## config.mk

```make
export PLATFORM = asap7
export DESIGN_NAME = sipo_frame_ctrl_flat
export DESIGN_NICKNAME = d
export VERILOG_FILES = /design/src/rtl/sipo_frame_ctrl_if.sv /design/src/rtl/sipo_frame_ctrl.sv /design/src/flat_wrapper.sv
export SDC_FILE = /design/constraint.sdc
export NUM_CORES = 1
export LEC_CHECK = 0
export BUFFER_PORTS_ARGS = -buffer_cell BUFx3_ASAP7_75t_R
export CAP_MARGIN = 15
export CORE_MARGIN = 3
export CORE_UTILIZATION = 44
export CORNER = WC
export CTS_CLUSTER_DIAMETER = 5
export DETAILED_ROUTE_END_ITERATION = 8
export PLACE_DENSITY = 0.68
export SETUP_SLACK_MARGIN = 20.0
export SKIP_CTS_REPAIR_TIMING = 1
export SYNTH_ARGS = -nofsm -noshare
export SYNTH_HDL_FRONTEND = slang
export SYNTH_SLANG_ARGS = --single-unit
```

## constraint.sdc

```tcl
# times in ps, capacitances in fF
create_clock -name clk -period 310 [get_ports clk]
set_input_delay 15.5 -clock clk [delete_from_list [all_inputs] [get_ports clk]]
set_output_delay 15.5 -clock clk [all_outputs]
set_load 1 [all_outputs]
```

## src/rtl/sipo_frame_ctrl_if.sv

```systemverilog
// Serial-in / parallel-out word bus between a bit source, the frame controller and a word sink.
// The slave modport is the controller's view; the master modport is the source/sink side.
interface sipo_frame_ctrl_if #(
    parameter int WIDTH = 4
);
    logic             serial_in;
    logic             start;
    logic [WIDTH-1:0] parallel_out;
    logic             out_valid;
    logic             out_ready;
    logic             busy;
    logic             overrun;
    logic             ovr_clr;

    modport slave (
        input  serial_in,
        input  start,
        input  out_ready,
        input  ovr_clr,
        output parallel_out,
        output out_valid,
        output busy,
        output overrun
    );

    modport master (
        output serial_in,
        output start,
        output out_ready,
        output ovr_clr,
        input  parallel_out,
        input  out_valid,
        input  busy,
        input  overrun
    );
endinterface

```

## src/rtl/sipo_frame_ctrl.sv

```systemverilog
// Captures MSB-first serial words of WIDTH bits and offers each one on a valid/ready output.
// A word that completes while the previous one is still unconsumed is dropped and flagged.
module sipo_frame_ctrl #(
    parameter int WIDTH = 4
) (
    input  logic              clk,
    input  logic              reset,
    sipo_frame_ctrl_if.slave  bus
);
    localparam int CNT_W = (WIDTH > 2) ? $clog2(WIDTH) : 1;

    typedef enum logic [0:0] {
        ST_IDLE  = 1'b0,
        ST_SHIFT = 1'b1
    } state_t;

    state_t             r_state;
    state_t             w_state_nxt;
    logic [CNT_W-1:0]   r_cnt;
    logic [CNT_W-1:0]   w_cnt_nxt;
    // Only WIDTH-1 bits are kept; the last bit is merged straight into the candidate word.
    logic [WIDTH-2:0]   r_sreg;
    logic [WIDTH-1:0]   w_word;
    logic               w_complete;
    logic               w_accept;
    logic [WIDTH-1:0]   r_parallel_out;
    logic               r_out_valid;
    logic               r_overrun;

    assign w_word     = {r_sreg, bus.serial_in};
    assign w_complete = (r_state == ST_SHIFT) && (r_cnt == CNT_W'(WIDTH - 1));
    assign w_accept   = r_out_valid && bus.out_ready;

    // State, bit counter and shift register
    always_ff @(posedge clk or negedge reset) begin
        if (!reset) begin
            r_state <= ST_IDLE;
            r_cnt   <= {CNT_W{1'b0}};
            r_sreg  <= {(WIDTH-1){1'b0}};
        end else begin
            r_state <= w_state_nxt;
            r_cnt   <= w_cnt_nxt;
            if (r_state == ST_SHIFT) begin
                r_sreg <= w_word[WIDTH-2:0];
            end else begin
                r_sreg <= r_sreg;
            end
        end
    end

    // Next-state and counter logic
    always_comb begin
        w_state_nxt = r_state;
        w_cnt_nxt   = r_cnt;
        case (r_state)
            ST_IDLE: begin
                if (bus.start) begin
                    w_state_nxt = ST_SHIFT;
                    w_cnt_nxt   = {CNT_W{1'b0}};
                end else begin
                    w_state_nxt = ST_IDLE;
                end
            end
            ST_SHIFT: begin
                if (w_complete) begin
                    w_state_nxt = bus.start ? ST_SHIFT : ST_IDLE;
                    w_cnt_nxt   = {CNT_W{1'b0}};
                end else begin
                    w_cnt_nxt   = r_cnt + CNT_W'(1);
                end
            end
            default: begin
                w_state_nxt = ST_IDLE;
                w_cnt_nxt   = {CNT_W{1'b0}};
            end
        endcase
    end

    // Output word handshake and sticky overrun flag
    always_ff @(posedge clk or negedge reset) begin
        if (!reset) begin
            r_parallel_out <= {WIDTH{1'b0}};
            r_out_valid    <= 1'b0;
            r_overrun      <= 1'b0;
        end else begin
            if (w_complete && (!r_out_valid || w_accept)) begin
                r_parallel_out <= w_word;
                r_out_valid    <= 1'b1;
            end else if (w_accept) begin
                r_out_valid    <= 1'b0;
            end else begin
                r_out_valid    <= r_out_valid;
            end
            // A drop on the same edge as a clear must leave the flag set
            if (w_complete && r_out_valid && !bus.out_ready) begin
                r_overrun <= 1'b1;
            end else if (bus.ovr_clr) begin
                r_overrun <= 1'b0;
            end else begin
                r_overrun <= r_overrun;
            end
        end
    end

    assign bus.parallel_out = r_parallel_out;
    assign bus.out_valid    = r_out_valid;
    assign bus.overrun      = r_overrun;
    assign bus.busy         = (r_state == ST_SHIFT);
endmodule

```

## src/flat_wrapper.sv

```systemverilog
// flat-port wrapper written by rule: the top's interface ports become plain ports
module sipo_frame_ctrl_flat 
#(
    parameter int WIDTH = 4
)
  (clk, reset, bus_serial_in, bus_start, bus_out_ready, bus_ovr_clr, bus_parallel_out, bus_out_valid, bus_busy, bus_overrun);
  sipo_frame_ctrl_if #(.WIDTH(WIDTH)) bus_i ();
  input  logic clk;
  input  logic reset;
  input wire logic [$bits(bus_i.serial_in)-1:0] bus_serial_in;
  input wire logic [$bits(bus_i.start)-1:0] bus_start;
  input wire logic [$bits(bus_i.out_ready)-1:0] bus_out_ready;
  input wire logic [$bits(bus_i.ovr_clr)-1:0] bus_ovr_clr;
  output wire logic [$bits(bus_i.parallel_out)-1:0] bus_parallel_out;
  output wire logic [$bits(bus_i.out_valid)-1:0] bus_out_valid;
  output wire logic [$bits(bus_i.busy)-1:0] bus_busy;
  output wire logic [$bits(bus_i.overrun)-1:0] bus_overrun;
  assign bus_i.serial_in = bus_serial_in;
  assign bus_i.start = bus_start;
  assign bus_i.out_ready = bus_out_ready;
  assign bus_i.ovr_clr = bus_ovr_clr;
  assign bus_parallel_out = bus_i.parallel_out;
  assign bus_out_valid = bus_i.out_valid;
  assign bus_busy = bus_i.busy;
  assign bus_overrun = bus_i.overrun;
  sipo_frame_ctrl #(.WIDTH(WIDTH)) u_core (.clk(clk), .reset(reset), .bus(bus_i));
endmodule
```

# Word-level counts from Yosys, hierarchy flattened
# Index checks and enable logic that the tools add are counted.
# word_totals
reg_bits	12
out_inout_bits	7
inputBits	6
wordCells	30
# classes
eq_ne	2
n_reduce_logical	10
n_mux	10
bitwise_logic	1
add_sub_neg	1
# op_table
cell	count
1-bit two-way mux	6
1-bit logical AND	5
2-bit two-way mux	2
2-bit case mux with 2 select lines	1
2-bit nonzero test	2
2-bit by 1-bit adder with 2-bit output (second input constant)	1
2-bit == test (second input constant)	1
1-bit logical NOT	2
2-bit inequality test (second input constant)	1
1-bit case mux with 2 select lines	1
1-bit logical OR	1
1-bit NOT	1

# Longest topological paths before layout
# depth
depth_word	5
mapped_depth	5

# Worst setup path before layout
# No wires, ideal clock.
# synth_path
path_type	flip-flop to flip-flop
from	register u_core.r_state, in the netlist u_core.bus.busy
to	register u_core.r_parallel_out[2], in the netlist u_core.bus.parallel_out[2]
required_time_ps	272.1
slack_ps	13.1
synth_period_minus_slack_ps	296.9
path_buffers	2
setup_time_ps	37.9
arrival_ps	259.1
stages_incl_launch_ff	6
path_cell_list	DFFASRHQNx1 -> BUFx6f -> OR3x1 -> BUFx6f -> OA21x2 -> AOI21x1
# synth_via
elab_chain_cells	2
# synth_rtl
element	line_no	text
from (decl)	sipo_frame_ctrl.sv:17	state_t r_state;
from (signal assigned)	sipo_frame_ctrl.sv:41	r_state <= w_state_nxt;
1-bit logical AND	sipo_frame_ctrl.sv:31	assign w_complete = (r_state == ST_SHIFT) && (r_cnt == CNT_W'(WIDTH - 1));
1-bit logical AND	sipo_frame_ctrl.sv:86	if (w_complete && (!r_out_valid || w_accept)) begin
to (signal assigned)	sipo_frame_ctrl.sv:82	r_parallel_out <= {WIDTH{1'b0}};
to (signal assigned)	sipo_frame_ctrl.sv:87	r_parallel_out <= w_word;
to (decl)	sipo_frame_ctrl.sv:26	logic [WIDTH-1:0] r_parallel_out;
# Every way passes these cells.
# A chain may end at the register's enable or synchronous reset.

# Worst setup path after layout
# layout_path
from	register u_core.r_state, in the netlist u_core.bus.busy
to	register u_core.r_parallel_out[3], in the netlist u_core.bus.parallel_out[3]
# Same word-level chain as after synthesis.

==> impl_metrics.toml <==
[status]
status = "finished clean"

[cells_and_area]
antenna_cells = 0
fin_nets = 95
layout_common_cells = "BUFx2 (14), BUFx3 (13), DFFASRHQNx1 (12), TIEHIx1 (12), INVx1 (9)"
drive_gt1_frac = 0.455
final_common_cell = "BUFx2"
syn_to_final_growth_pct = 41.5
design_area_um2 = 11.4

[grt]
grt_overflow = 0
grt_max_degree = 13
grt_pass1_vias = 483
grt.total_usage = 0.0171
grt_pass1_wl_um = 224

[timing]
finalClockSkew_ps = 5.03
period_needed_ps = 280
finalCritPeriodShare = 0.904
rsz0062_at_grt = "false"
fmax_mhz = 3570
maxSlewViolCount = 0
fin_setup_tns_ps = 0
finalHoldViolCount = 0
relSlewSlack = 0.698
finalSetupViolCount = 0
worstMarginPinSlew_ps = 96.7

[yosys]
ys_types = 17
netlist_area_um2 = 8.05
netlist_top_cells_area = "DFFASRHQNx1 (57%), OA21x2 (6.3%), INVx1 (4.9%), AOI21x1 (4.3%), BUFx6f (3.6%)"
yosys.area.top_type = "DFFASRHQNx1"
async_reset_ff_frac = 1.00
yosysWarnings = 1
synth_top_area_frac = 0.565
synth_flop_cell = "DFFASRHQNx1"
syn_avg_cell_area_um2 = 0.158
ys_seq_area_frac = 0.565
ys_ff_latch = 12
syn_inst = 51

[worst_setup_path]
cp_max_fo = 7
start_kind = "flop"
r2r_end = "u_core.bus.parallel_out[3]$_DFFE_PN0P_"
critPathSlowestCell = "DFFASRHQNx1"
cp.arrival_ps = 309
max_stage_delay_ps = 99
startpoint = "u_core.bus.busy$_DFF_PN0_"
cp_top_family = "flip-flops"
path_cells = "OR3x1, OA21x2, AOI21x1"
worstPathRequired_ps = 339
path_buf_inv = 0
cp-endpoint = "u_core.bus.parallel_out[3]$_DFFE_PN0P_"
reg2reg_depth = 3
path_depth = 3
r2r_slack_ps = 30
r2r-start = "u_core.bus.busy$_DFF_PN0_"
critical_path.endpoint_type = "flop"
path_class = "reg -> reg"

[route]
firstDrtPassIters = 2
ant_nets = 0
dr.first_iter.drc_count = 15
wl_m2_um = 61
drt_wl_total_um = 152
drc = 0
avgRoutedWirePerCell_um = 1.31
dr_total_vias = 524
viasPerCell = 4.52
wl_m4_um = 16
wl_m3_um = 68

[clock_tree]
cts_tree = "built"
clk_latency_ps = 59
cts.sinks = 12
htreeDepth = 1
cts_inserted_buffers = 3
cts_buffer_depth = 2
path_clk_slew_ps = 35
cts-root-buf = "BUFx2"

[floorplanning]
die_w_um = 10.3
fp-row-count = 14
initial_core_util = 0.505
die-area_um2 = 106
core_area_um2 = 15.9
pin_count = 13
die_h_um = 10.3

[pwr]
p_per_area_nw_per_um2 = 16000
pwr-share-clk = 0.151
combinationalPowerShare = 0.462
p_seq_frac = 0.387
p_switching_uw = 58.8
p_sw_frac = 0.324
p_int_uw = 123
p_leak_nw = 106
max-vdd-ir-drop_v = 0.00413

[placed_design]
hpwl_um = 125
dpl_cell_area_um2 = 10.3
io_buffers = 12
gp_congestion = 0.494

[worst_hold_path]
hold_class = "in -> reg"

[run]
drv_cap = 0
-- worst min-delay path by stage --
| stage | start | to | slack (ps) | cells past startpoint |
|---|---|---|---|---|
| CTS | reset | u_core.r_sreg[2]$_DFFE_PN0P_ | -53 | 1 |
| global route | bus_start | u_core.bus.busy$_DFF_PN0_ | 4 | 3 |
| global placement | reset | u_core.r_sreg[2]$_DFFE_PN0P_ | 17 | 1 |
| detailed placement | reset | u_core.r_sreg[2]$_DFFE_PN0P_ | 17 | 1 |
| finish | bus_ovr_clr | u_core.bus.overrun$_DFFE_PN0P_ | 6 | 4 |
| floorplan | reset | u_core.bus.busy$_DFF_PN0_ | -13 | 0 |
-- worst min-delay path: cells and delay by family --
kind	cells	cell delay, ps
buffers and inverters	3	64
AO/OA/AOI/OAI	1	11
-- power by group through the flow --
stage	sequential, mW	combinational, mW	clock [mW]
after detailed placement	0.0716	0.0814	0
after global routing	0.0713	0.0887	0.0289
after global placement	0.0711	0.0805	0
after CTS	0.0706	0.0816	0.0277
final	0.0703	0.0839	0.0274
after floorplan	0.0724	0.0605	0
-- cells in the mapped netlist (all sizes together) (2+ instances only) --
| cell type | number |
|---|---|
| AND2 | 3 |
| AO21 | 3 |
| AOI21 | 3 |
| BUF | 2 |
| DFFASRHQN | 12 |
| INV | 10 |
| NAND2 | 2 |
| NOR2 | 3 |
| OA21 | 5 |
| OR3 | 3 |
-- stage by stage --
| step | utilization | instances | hold WS, ps | total power [mW] | setup WS, ps |
|---|---|---|---|---|---|
| after floorplan | - | 62 | -12.7 | 0.133 | 16.2 |
| after global placement | 0.648 | 103 | 17.3 | 0.152 | 32.2 |
| after detailed placement | 0.648 | 103 | 17.2 | 0.153 | 28.0 |
| after CTS | 0.673 | 107 | -52.5 | 0.180 | 18.8 |
| after global routing | 0.715 | 116 | 3.93 | 0.189 | 20.8 |
| final | 0.715 | 116 | 6.25 | 0.182 | 29.7 |
-- cell type report --
class | count | area, um^2
Sequential cell | 12 | 4.55
Fill cell | 102 | 4.53
Multi-Input combinational cell | 26 | 2.71
Timing Repair Buffer | 24 | 1.94
Tap cell | 28 | 0.816
Tie cell | 12 | 0.525
Inverter | 10 | 0.452
Clock buffer | 4 | 0.394
-- registers in the layout (all words and copies together), names as in the netlist --
signal,count
u_core.r_sreg,3
u_core.bus.busy,1
u_core.bus.out_valid,1
u_core.bus.parallel_out,4
u_core.r_cnt,2
u_core.bus.overrun,1
-- layer usage --
layer  track usage  vias up  share of wire
M1               -      220              -
M2          0.0359      275           0.40
M3          0.0249       21           0.45
M4          0.0148        8           0.11
M5          0.0101        0          0.039
M6               0        0              0
M7               0        -              0
-- cell families (layout without fill, tap and decap cells) --
family                 Yosys count  in the layout  share of synthesized area
buffers and inverters           12             38                     0.0924
AND/OR/NAND/NOR                 12             12                      0.138
flip-flops                      12             12                      0.565
AO/OA/AOI/OAI                   14             14                      0.199
other                            1             12                    0.00543
(Power assumes the default switching activity.)
